<file path="src/rtl/uart_pkg.sv">
// rtl/uart_pkg.sv - shared FSM state types and bit-timing helpers for uart_alloc
//
// Purpose: one place for the RX/TX state encodings and the clocks-per-bit math
// so the top level and the transmitter agree on bit timing.
// Contents:
//   rx_state_t     receive FSM states
//   tx_state_t     transmit FSM states
//   clks_per_bit() CLK_HZ / BIT_RATE (integer division)
//   cnt_width()    width of a counter that spans 0 .. clks_per_bit-1
package uart_pkg;

    typedef enum logic [2:0] {
        RX_IDLE  = 3'd0,
        RX_ARMED = 3'd1,
        RX_START = 3'd2,
        RX_DATA  = 3'd3,
        RX_STOP  = 3'd4
    } rx_state_t;

    typedef enum logic [1:0] {
        TX_IDLE  = 2'd0,
        TX_START = 2'd1,
        TX_DATA  = 2'd2,
        TX_STOP  = 2'd3
    } tx_state_t;

    function automatic int clks_per_bit(input int clk_hz, input int bit_rate);
        return clk_hz / bit_rate;
    endfunction

    // $clog2(n) bits hold 0 .. n-1; keep at least one bit for degenerate rates.
    function automatic int cnt_width(input int cpb);
        return (cpb > 1) ? $clog2(cpb) : 1;
    endfunction

endpackage

</file>
<file path="src/rtl/uart_tx.sv">
// rtl/uart_tx.sv - 8N1 serial transmitter with valid/ready byte intake
//
// Purpose: serialises one byte per handshake as start(0), 8 data bits LSB
// first, stop(1); every bit is held for exactly CLKS_PER_BIT cycles.
// Ports:
//   clk    in   system clock
//   rst_n  in   asynchronous active-low reset
//   valid  out  transmitter idle and able to accept a byte
//   ready  in   client offers data for transmission
//   data   in   byte to transmit, latched on the handshake edge
//   line   out  serial TX line, idles high
module uart_tx
    import uart_pkg::*;
#(
    parameter int CLKS_PER_BIT = 10416,
    parameter int CNT_W        = 14
) (
    input  logic       clk,
    input  logic       rst_n,
    output logic       valid,
    input  logic       ready,
    input  logic [7:0] data,
    output logic       line
);

    localparam logic [CNT_W-1:0] CNT_LAST = CNT_W'(CLKS_PER_BIT - 1);

    tx_state_t        state, state_next;
    logic [CNT_W-1:0] cnt, cnt_next;
    logic [2:0]       bit_idx, bit_next;
    logic [7:0]       shreg, shreg_next;
    logic             line_q, line_next;
    logic             bit_done;

    assign bit_done = (cnt == CNT_LAST);
    assign valid    = (state == TX_IDLE);
    assign line     = line_q;

    always_ff @(posedge clk or negedge rst_n) begin
        if (!rst_n) begin
            state   <= TX_IDLE;
            cnt     <= '0;
            bit_idx <= '0;
            shreg   <= '0;
            line_q  <= 1'b1;
        end else begin
            state   <= state_next;
            cnt     <= cnt_next;
            bit_idx <= bit_next;
            shreg   <= shreg_next;
            line_q  <= line_next;
        end
    end

    // The line is registered so the start bit appears the cycle after the
    // handshake edge and each level change lines up with a bit boundary.
    always_comb begin
        state_next = state;
        cnt_next   = cnt;
        bit_next   = bit_idx;
        shreg_next = shreg;
        line_next  = line_q;
        case (state)
            TX_IDLE: begin
                cnt_next  = '0;
                line_next = 1'b1;
                if (ready) begin
                    state_next = TX_START;
                    shreg_next = data;
                    bit_next   = '0;
                    line_next  = 1'b0;
                end
            end
            TX_START: begin
                if (bit_done) begin
                    state_next = TX_DATA;
                    cnt_next   = '0;
                    line_next  = shreg[0];
                end else begin
                    cnt_next = cnt + 1'b1;
                end
            end
            TX_DATA: begin
                if (bit_done) begin
                    cnt_next = '0;
                    if (bit_idx == 3'd7) begin
                        state_next = TX_STOP;
                        line_next  = 1'b1;
                    end else begin
                        bit_next   = bit_idx + 3'd1;
                        shreg_next = {1'b0, shreg[7:1]};
                        line_next  = shreg[1];
                    end
                end else begin
                    cnt_next = cnt + 1'b1;
                end
            end
            TX_STOP: begin
                if (bit_done) begin
                    state_next = TX_IDLE;
                    cnt_next   = '0;
                end else begin
                    cnt_next = cnt + 1'b1;
                end
            end
            default: begin
                state_next = TX_IDLE;
                cnt_next   = '0;
                line_next  = 1'b1;
            end
        endcase
    end

endmodule

</file>
<file path="src/rtl/uart_alloc.sv">
// rtl/uart_alloc.sv - UART endpoint: armed 8N1 receiver, 8N1 transmitter, clock/reset forward
//
// Purpose: one instance gives a client block its clock, reset and a serial
// byte interface in each direction.
// Ports:
//   clk_i, aresetn_i     system clock, asynchronous active-low reset
//   clk_o, aresetn_o     combinational copies of clk_i / aresetn_i
//   s_valid_i, s_ready_o arm request / receiver idle
//   s_rx_data_i          serial RX line (idles high)
//   s_rx_data_o          last correctly framed received byte
//   m_valid_o, m_ready_i transmitter idle / client offers a byte
//   m_tx_data_i          byte to transmit
//   m_tx_data_o          serial TX line (idles high)
module uart_alloc
    import uart_pkg::*;
#(
    parameter int BIT_RATE = 9600,
    parameter int CLK_HZ   = 100_000_000
) (
    input  logic       clk_i,
    input  logic       aresetn_i,
    output logic       clk_o,
    output logic       aresetn_o,
    input  logic       s_valid_i,
    output logic       s_ready_o,
    input  logic       s_rx_data_i,
    output logic [7:0] s_rx_data_o,
    output logic       m_valid_o,
    input  logic       m_ready_i,
    output logic       m_tx_data_o,
    input  logic [7:0] m_tx_data_i
);

    localparam int CLKS_PER_BIT = clks_per_bit(CLK_HZ, BIT_RATE);
    localparam int CNT_W        = cnt_width(CLKS_PER_BIT);
    localparam logic [CNT_W-1:0] CNT_LAST  = CNT_W'(CLKS_PER_BIT - 1);
    localparam logic [CNT_W-1:0] HALF_LAST = CNT_W'(CLKS_PER_BIT / 2 - 1);

    assign clk_o     = clk_i;
    assign aresetn_o = aresetn_i;

    // Two-flop synchronizer; reset to the idle-high level so reset release
    // never looks like a start bit.
    logic [1:0] sync;
    logic       rx_s;

    always_ff @(posedge clk_i or negedge aresetn_i) begin
        if (!aresetn_i) begin
            sync <= 2'b11;
        end else begin
            sync <= {sync[0], s_rx_data_i};
        end
    end

    assign rx_s = sync[1];

    rx_state_t        state, state_next;
    logic [CNT_W-1:0] cnt, cnt_next;
    logic [2:0]       bit_idx, bit_next;
    logic [7:0]       shreg, shreg_next;
    logic [7:0]       data_q, data_next;
    logic             bit_done;

    assign bit_done    = (cnt == CNT_LAST);
    assign s_ready_o   = (state == RX_IDLE);
    assign s_rx_data_o = data_q;

    always_ff @(posedge clk_i or negedge aresetn_i) begin
        if (!aresetn_i) begin
            state   <= RX_IDLE;
            cnt     <= '0;
            bit_idx <= '0;
            shreg   <= '0;
            data_q  <= '0;
        end else begin
            state   <= state_next;
            cnt     <= cnt_next;
            bit_idx <= bit_next;
            shreg   <= shreg_next;
            data_q  <= data_next;
        end
    end

    // START waits half a bit so every later full-bit sample lands mid-bit.
    always_comb begin
        state_next = state;
        cnt_next   = cnt;
        bit_next   = bit_idx;
        shreg_next = shreg;
        data_next  = data_q;
        case (state)
            RX_IDLE: begin
                cnt_next = '0;
                if (s_valid_i) begin
                    state_next = RX_ARMED;
                end
            end
            RX_ARMED: begin
                cnt_next = '0;
                if (!rx_s) begin
                    state_next = RX_START;
                end
            end
            RX_START: begin
                if (cnt == HALF_LAST) begin
                    cnt_next = '0;
                    bit_next = '0;
                    // A line back high at mid start bit was a glitch: re-arm.
                    state_next = rx_s ? RX_ARMED : RX_DATA;
                end else begin
                    cnt_next = cnt + 1'b1;
                end
            end
            RX_DATA: begin
                if (bit_done) begin
                    cnt_next   = '0;
                    shreg_next = {rx_s, shreg[7:1]};
                    if (bit_idx == 3'd7) begin
                        state_next = RX_STOP;
                    end else begin
                        bit_next = bit_idx + 3'd1;
                    end
                end else begin
                    cnt_next = cnt + 1'b1;
                end
            end
            RX_STOP: begin
                if (bit_done) begin
                    cnt_next   = '0;
                    state_next = RX_IDLE;
                    // A low stop bit is a framing error; the byte is dropped.
                    if (rx_s) begin
                        data_next = shreg;
                    end
                end else begin
                    cnt_next = cnt + 1'b1;
                end
            end
            default: begin
                state_next = RX_IDLE;
                cnt_next   = '0;
            end
        endcase
    end

    uart_tx #(
        .CLKS_PER_BIT (CLKS_PER_BIT),
        .CNT_W        (CNT_W)
    ) u_tx (
        .clk   (clk_i),
        .rst_n (aresetn_i),
        .valid (m_valid_o),
        .ready (m_ready_i),
        .data  (m_tx_data_i),
        .line  (m_tx_data_o)
    );

endmodule

</file>
<file path="config.mk">
export PLATFORM = ihp-sg13g2
export DESIGN_NAME = uart_alloc
export DESIGN_NICKNAME = d
export VERILOG_FILES = /design/src/rtl/uart_pkg.sv /design/src/rtl/uart_tx.sv /design/src/rtl/uart_alloc.sv
export SDC_FILE = /design/constraint.sdc
export NUM_CORES = 1
export LEC_CHECK = 0
export BUFFER_PORTS_ARGS = -buffer_cell sg13g2_buf_4
export CAP_MARGIN = 30
export CORE_MARGIN = 30
export CORE_UTILIZATION = 30
export DETAILED_ROUTE_END_ITERATION = 6
export SLEW_MARGIN = 30
export SYNTH_ARGS = -nofsm -noshare
export SYNTH_HDL_FRONTEND = slang
export SYNTH_HIERARCHICAL = 1
export SYNTH_SLANG_ARGS = --single-unit
</file>
<file path="constraint.sdc">
create_clock -name clk_i -period 1.7 [get_ports clk_i]
set_clock_uncertainty 0.1 [all_clocks]
set_input_delay 0.085 -clock clk_i [delete_from_list [all_inputs] [get_ports clk_i]]
set_output_delay 0.085 -clock clk_i [all_outputs]
set_load 0.005 [all_outputs]
</file>
# Word-level counts from Yosys, hierarchy flattened
# Index checks and enable logic that the tools add are counted.
dict set report word_totals {
  wordCells 90
  output_inout_bits 13
  reg_bits 66
}
dict set report op_classes {
  add_sub_neg 4
  eq_ne 25
  reduce_logical 14
  muxes 36
}
# cell count
set ops {}
lappend ops {{$pmux 14 s2} 2}
lappend ops {{$mux 14} 3}
lappend ops {{$mux 3} 12}
lappend ops {{$add 14x1->14 const B} 2}
lappend ops {{$eq 14x14->1 const B} 2}
lappend ops {{$mux 8} 3}
lappend ops {{$ne 2x2->1 const B} 8}
lappend ops {{$pmux 8 s2} 1}
lappend ops {{$pmux 3 s5} 1}
lappend ops {{$eq 14x13->1 const B} 1}
lappend ops {{$mux 2} 6}
lappend ops {{$pmux 3 s2} 2}
lappend ops {{$ne 2x1->1 const B} 5}
lappend ops {{$eq 3x3->1 const B} 3}
lappend ops {{$pmux 2 s4} 1}
lappend ops {{$reduce_and 4->1} 2}
lappend ops {{$add 3x1->3 const B} 2}
lappend ops {{$eq 3x2->1 const B} 2}
lappend ops {{$reduce_and 3->1} 2}
lappend ops {{$reduce_and 6->1} 1}
lappend ops {{$reduce_and 5->1} 1}
lappend ops {{$eq 2x2->1 const B} 2}
lappend ops {{$mux 1} 4}
lappend ops {{$reduce_bool 2->1} 2}
lappend ops {{other kinds (9)} 9}

# Longest topological paths before layout
# Gate-level depths: netlist of the first run.
dict set report logic_depth {
  depth_word 4
  ltp_mapped 7
  mapped_depth_nobuf 5
}

# Hierarchy
# The synthesis of the first run kept the hierarchy.
# mod cells_per_inst area_per_inst_um2 n_inst
set modules_own_cells {}
lappend modules_own_cells {uart_alloc 163 3231.3 1}
lappend modules_own_cells {uart_tx 184 2957.4 1}

==> flow_metrics.py, run 1 <==
metrics = {
    "clock_network": {
        "hold_buffers": 11,
        "clkSlewWorstSetupHoldPaths_ns": 0.03,
        "htree_levels": 4,
        "cts_resized": 0,
        "cts_setup_buffers": 0,
        "clockBufferDepth": 2,
        "cts_buffers": 17,
        "worstSkewPairLatency_ns": 0.29,
        "cts_tree": "built",
        "cts_root_buf": "buf_8",
    },
    "critical_path": {
        "crit_slowest_cell": "and4_1",
        "worstSetupPathType": "reg -> reg",
        "cp_top_family": "simple AND/OR/NAND/NOR gates",
        "reg2reg_depth": 6,
        "start_kind": "flop",
        "reg2reg_slack_ns": 0.22,
        "crit_arrival_ns": 1.56,
        "reg2reg_to": "s_rx_data_o[1]",
        "path_buf_inv": 1,
        "reg2reg_from": "cnt[0]",
        "required_ns": 1.77,
        "path_depth": 6,
        "crit_path_end_kind": "flop",
        "crit_chain": "and4_1 > and3_2 > nand2_2 > nor3_2 > buf_1 > mux2_1",
        "crit_fanout": 8,
        "max_stage_delay_ns": 0.24,
    },
    "pwr": {
        "switchingPower_mw": 0.613,
        "pwr-share-clk_pct": 49.2,
        "p_int_mw": 3.53,
        "p_sw_share_pct": 14.8,
        "cellPowerDensity_nw_per_um2": 544,
        "p_leak_nw": 833,
        "p_comb_share_pct": 1.6,
        "seq_power_share_pct": 49.3,
        "ir_worst_vdd_mv": 4.91,
    },
    "min_path": {
        "worst_hold_path_type": "reg -> reg",
        "hold_start": "sync[0]",
        "min_to": "sync[1]",
        "hold_depth": 0,
    },
    "drt": {
        "firstDrtPassIters": 4,
        "first_iter_violations": 96,
        "routedWlPerCell_um": 23.6,
        "drc": 0,
        "ant_nets": 0,
        "drt-metal2-wl_mm": 5.48,
        "wl_metal4_um": 140,
        "num_vias": 2692,
        "routed-wl-metal3_mm": 4.52,
        "via_per_inst": 6.28,
        "wl_mm": 10.1,
    },
    "final_layout": {
        "diodes": 0,
        "fillerInstances": 1195,
        "utilization_pct": 38.1,
        "stdcell_count": 429,
        "nets": 431,
        "area_growth_pct": 23.2,
        "drive_gt1_share_pct": 11.7,
    },
    "logic_synthesis": {
        "synth.most_common_cell": "dfrbpq_1",
        "synth_fp_nets": 360,
        "netlist_top_cells_count": "66 x dfrbpq_1, 34 x nor2_1, 25 x nand3_1",
        "syn_area_um2": 6190,
        "synthCells": 347,
        "synth.distinct_cells": 34,
        "synth.top_cell.area_share_pct": 52.2,
        "yosysTopAreaCell": "dfrbpq_1",
        "yosys_warnings": 4,
        "syn_avg_cell_area_um2": 17.8,
        "yosysSeqAreaShare_pct": 52.2,
        "synth_ff_type": "dfrbpq_1",
        "yosys-top-cells-area": "dfrbpq_1 52%, mux2_1 5.0%, nor2_1 4.0%",
        "synth_seq_cells": 66,
    },
    "sta": {
        "tns_ns": 0,
        "drv_fanout": 1,
        "hold_viol": 0,
        "slew_violations": 0,
        "grt_setup_unrepaired": "false",
        "fmax_ghz": 0.674,
        "worst_pin_slew_ns": 0.478,
        "period_needed_ns": 1.48,
        "setup_violations": 0,
        "slew_headroom_pct": 80.9,
        "period_share_pct": 87.2,
    },
    "die": {
        "die_h_um": 204,
        "die_area_um2": 41500,
        "core-area_um2": 20000,
        "rows": 37,
        "die_w_um": 204,
        "num_io_pins": 26,
        "initial_core_util_pct": 30.9,
        "n_tap_cell": 0,
    },
    "global_routing": {
        "antenna_found_initial": 0,
        "grt_pass1_wl_mm": 16.8,
        "grt_pass1_vias": 2782,
        "grt_max_degree": 17,
        "grt_overflow": 0,
        "grt.total_usage_pct": 3.41,
    },
    "placement": {
        "io_buffers": 25,
        "place_inst": 388,
        "gp_congestion": 0.489,
        "dp_hpwl_mm": 7.47,
    },
    "status": {
        "violations": "fanout limit",
        "outcome": "finished with violations",
    },
    "job": {
        "cap_viol_max_count": 0,
    },
}
-- metrics by stage --
stage	worst slack (ns)	power, mW	hold slack, ns	cell area [um^2]
2_1_floorplan	0.343	2.07	0.0358	6190
3_3_place_gp	0.267	2.13	0.0492	6620
3_5_place_dp	0.208	2.13	0.0492	6620
4_1_cts	0.211	4.17	0.0922	7620
5_1_grt	0.166	4.25	0.0980	7620
6_report	0.217	4.14	0.0914	7620
-- power by group through the flow --
stage          combinational (mW)  sequential (mW)  clock [mW]
2_1_floorplan             0.00444             2.06      0.0111
3_3_place_gp               0.0502             2.06      0.0255
3_5_place_dp               0.0511             2.06      0.0255
4_1_cts                    0.0671             2.04        2.07
5_1_grt                    0.0727             2.04        2.14
6_report                   0.0657             2.04        2.04
-- metal layers --
metal,track usage [%],vias to the layer above,share of wire (%)
Metal3,5.49,38,45
Metal2,8.44,1219,54
Metal5,0,-,0
Metal4,0,0,1.4
Metal1,-,1435,-
-- registers in the layout, indices dropped and copies added, names as in the netlist --
name and flops:
cnt 14, u_tx/cnt 14, s_rx_data_o 8, shreg 8, u_tx/shreg 8, bit_idx 3, state 3, u_tx/bit_idx 3
sync 2, u_tx/state 2, u_tx/line 1
-- final cells by class --
type / count / area, um^2 / share of cell area (%)
sequential: 66 / 3230 / 42.4
multi-input combinational: 248 / 2690 / 35.3
timing repair buffer: 69 / 777 / 10.2
clock buffer: 19 / 771 / 10.1
inverter: 15 / 81.6 / 1.07
clock inverter: 12 / 65.3 / 0.857
-- how the worst max path moves through the flow --
stage	endpoint	slack [ns]	from
2_1_floorplan	s_rx_data_o[1]	0.34	cnt[3]
6_report	s_rx_data_o[1]	0.22	cnt[0]
3_5_place_dp	s_rx_data_o[7]	0.21	cnt[3]
4_1_cts	s_rx_data_o[1]	0.21	cnt[0]
5_1_grt	s_rx_data_o[0]	0.17	cnt[0]
3_3_place_gp	s_rx_data_o[5]	0.27	cnt[0]
-- placed cells by master (no fill, tap or decap), types with 2 or more instances in the layout --
master / synthesis / final
a21oi_1: 15 / 15
a221oi_1: 3 / 3
a22oi_1: 6 / 6
and2_1: 16 / 16
and3_1: 3 / 3
and4_1: 13 / 13
buf_1: 11 / 34
buf_16: 0 / 16
buf_4: 4 / 25
dfrbpq_1: 66 / 66
dlygate4sd3_1: 0 / 11
inv_1: 15 / 27
mux2_1: 17 / 17
nand2_1: 11 / 11
nand2b_1: 8 / 8
nand3_1: 25 / 25
nand3b_1: 4 / 4
nand4_1: 15 / 15
nor2_1: 34 / 34
nor2b_1: 5 / 5
nor3_1: 13 / 13
nor3_2: 2 / 2
nor4_1: 7 / 7
o21ai_1: 14 / 14
or4_1: 2 / 2
xnor2_1: 14 / 14
xor2_1: 14 / 14
-- logic make-up after synthesis --
group,after synthesis,synth area share [%]
compound gates,38,6.01
xor+xnor,28,6.57
buf+inv,33,4.22
flops,66,52.2
mux,17,4.98
simple gates,165,26.0
No activity file was read; power rests on OpenSTA's default activity.
==> run 2, diff against run 1 <==
Settings changed: CORE_ASPECT_RATIO from default to 1.4.
==> flow_metrics.py, run 2 (synthesis gave the netlist of run 1 again) <==
metrics = {
    "final_layout": {
        "diodes": 0,
        "reg_top3": "cnt: 14 flops, u_tx/cnt: 14 flops",
        "nets": 430,
        "stdcell_count": 428,
        "area_growth_pct": 23.8,
        "final_common_cell": "dfrbpq_1",
        "layout.cells.most_common_list": "66 x dfrbpq_1, 34 x nor2_1, 27 x inv_1",
        "utilization_pct": 38.1,
        "drive_gt1_share_pct": 12.1,
    },
    "status": {
        "violations": "fanout limit",
        "outcome": "finished with violations",
    },
    "global_routing": {
        "antenna_found_initial": 0,
        "grt_pass1_vias": 2694,
        "grt_max_degree": 17,
        "grt_pass1_wl_mm": 17.3,
        "grt_overflow": 0,
        "grt.total_usage_pct": 3.62,
    },
    "pwr": {
        "ir_worst_vdd_mv": 5.55,
        "p_total_mw": 4.14,
        "cellPowerDensity_nw_per_um2": 540,
        "p_leak_nw": 827,
    },
    "sta": {
        "worst_pin_slew_ns": 0.436,
        "period_share_pct": 89.1,
        "fmax_ghz": 0.660,
        "drv_fanout": 1,
        "period_needed_ns": 1.51,
        "hold_viol": 0,
        "slew_headroom_pct": 82.6,
        "slew_violations": 0,
        "tns_ns": 0,
        "grt_setup_unrepaired": "false",
        "whs_ns": 0.0900,
        "setup_violations": 0,
    },
    "clock_network": {
        "cts_buffers": 17,
        "clockBufferDepth": 2,
        "cts_root_buf": "buf_8",
        "worstSkewPairLatency_ns": 0.30,
        "cts_tree": "built",
        "clkSlewWorstSetupHoldPaths_ns": 0.03,
        "htree_levels": 4,
        "cts_setup_buffers": 0,
    },
    "placement": {
        "io_buffers": 25,
        "place_inst": 382,
        "gp_congestion": 0.479,
        "dp_hpwl_mm": 8.09,
    },
    "drt": {
        "highest_layer": "Metal4",
        "wl_mm": 10.8,
        "wl_metal4_um": 202,
        "firstDrtPassIters": 4,
        "drc": 0,
        "via_per_inst": 6.46,
        "ant_nets": 0,
        "drt-metal2-wl_mm": 6.62,
        "routedWlPerCell_um": 25.2,
        "routed-wl-metal3_mm": 3.95,
        "num_vias": 2767,
        "first_iter_violations": 119,
    },
    "min_path": {
        "worst_hold_path_type": "reg -> reg",
    },
    "critical_path": {
        "reg2reg_to": "shreg[3]",
        "crit_path_end_kind": "flop",
        "required_ns": 1.77,
        "crit_fanout": 8,
        "reg2reg_slack_ns": 0.19,
        "crit_arrival_ns": 1.59,
        "max_stage_delay_ns": 0.27,
        "endpoint": "shreg[3]",
        "setup.worst_path.start": "state[1]",
        "reg2reg_from": "state[1]",
        "reg2reg_depth": 5,
        "crit_chain": "nor2b_1 > and2_1 > and3_1 > buf_1 > mux2_1",
        "crit_slowest_cell": "nor2b_1",
        "worstSetupPathType": "reg -> reg",
        "start_kind": "flop",
    },
    "job": {
        "cap_viol_max_count": 0,
    },
    "die": {
        "die_area_um2": 41700,
        "initial_core_util_pct": 30.8,
        "die_w_um": 181,
        "rows": 44,
        "n_tap_cell": 0,
        "core-area_um2": 20100,
        "num_io_pins": 26,
        "die_h_um": 230,
    },
}
-- run 2: cell count changes in the layout (fill, tap and decap cells not counted), sizes merged --
cell	before	now
buf	77	71
dlygate4sd3	11	16
-- run 2: stage by stage --
step,area [um^2],worst slack [ns]
after floorplan,6190,0.343
after global placement,6580,0.192
after detailed placement,6580,0.190
after CTS,7650,0.194
after global routing,7660,0.0961
final,7660,0.186
-- run 2: area by class of cell --
type,count,area (um^2)
fillers,1249,12500
flip-flops and latches,66,3230
multi-input cells,248,2690
repair buffers,68,818
clock buffers,19,771
inverters,15,81.6
clock inverters,12,65.3
-- run 2: worst max-delay path, delay by kind of cell, from the launching register on --
kind | cells | cell delay (ns)
buf+inv | 1 | 0.21
flops | 1 | 0.23
mux | 1 | 0.20
simple gates | 3 | 0.64
-- run 2: repair_timing --
action	in CTS	in global routing
hold buffers	15	1
resized for setup	0	0
hold endpoints to repair	10	1
-- run 2: worst min-delay path by stage --
stage / from / end / slack (ns) / cells past startpoint
2_1_floorplan: s_rx_data_i / sync[0] / 0.04 / 1
3_3_place_gp: clk_i / clk_o / 0.05 / 1
3_5_place_dp: clk_i / clk_o / 0.05 / 1
4_1_cts: m_ready_i / u_tx/shreg[6] / 0.02 / 4
5_1_grt: sync[0] / sync[1] / 0.09 / 0
6_report: sync[0] / sync[1] / 0.09 / 0
-- run 2: report_power, final --
part           internal, mW  switching, mW  total [mW]
sequential             2.04        0.00134        2.04
combinational        0.0343         0.0313      0.0657
clock                  1.46          0.575        2.03
total                  3.53          0.607        4.14
-- run 2: layer usage --
| layer | GRT usage (%) | up-vias |
|---|---|---|
| Metal1 | - | 1436 |
| Metal2 | 10.6 | 1268 |
| Metal3 | 4.62 | 63 |
| Metal4 | 0 | 0 |
| Metal5 | 0 | - |
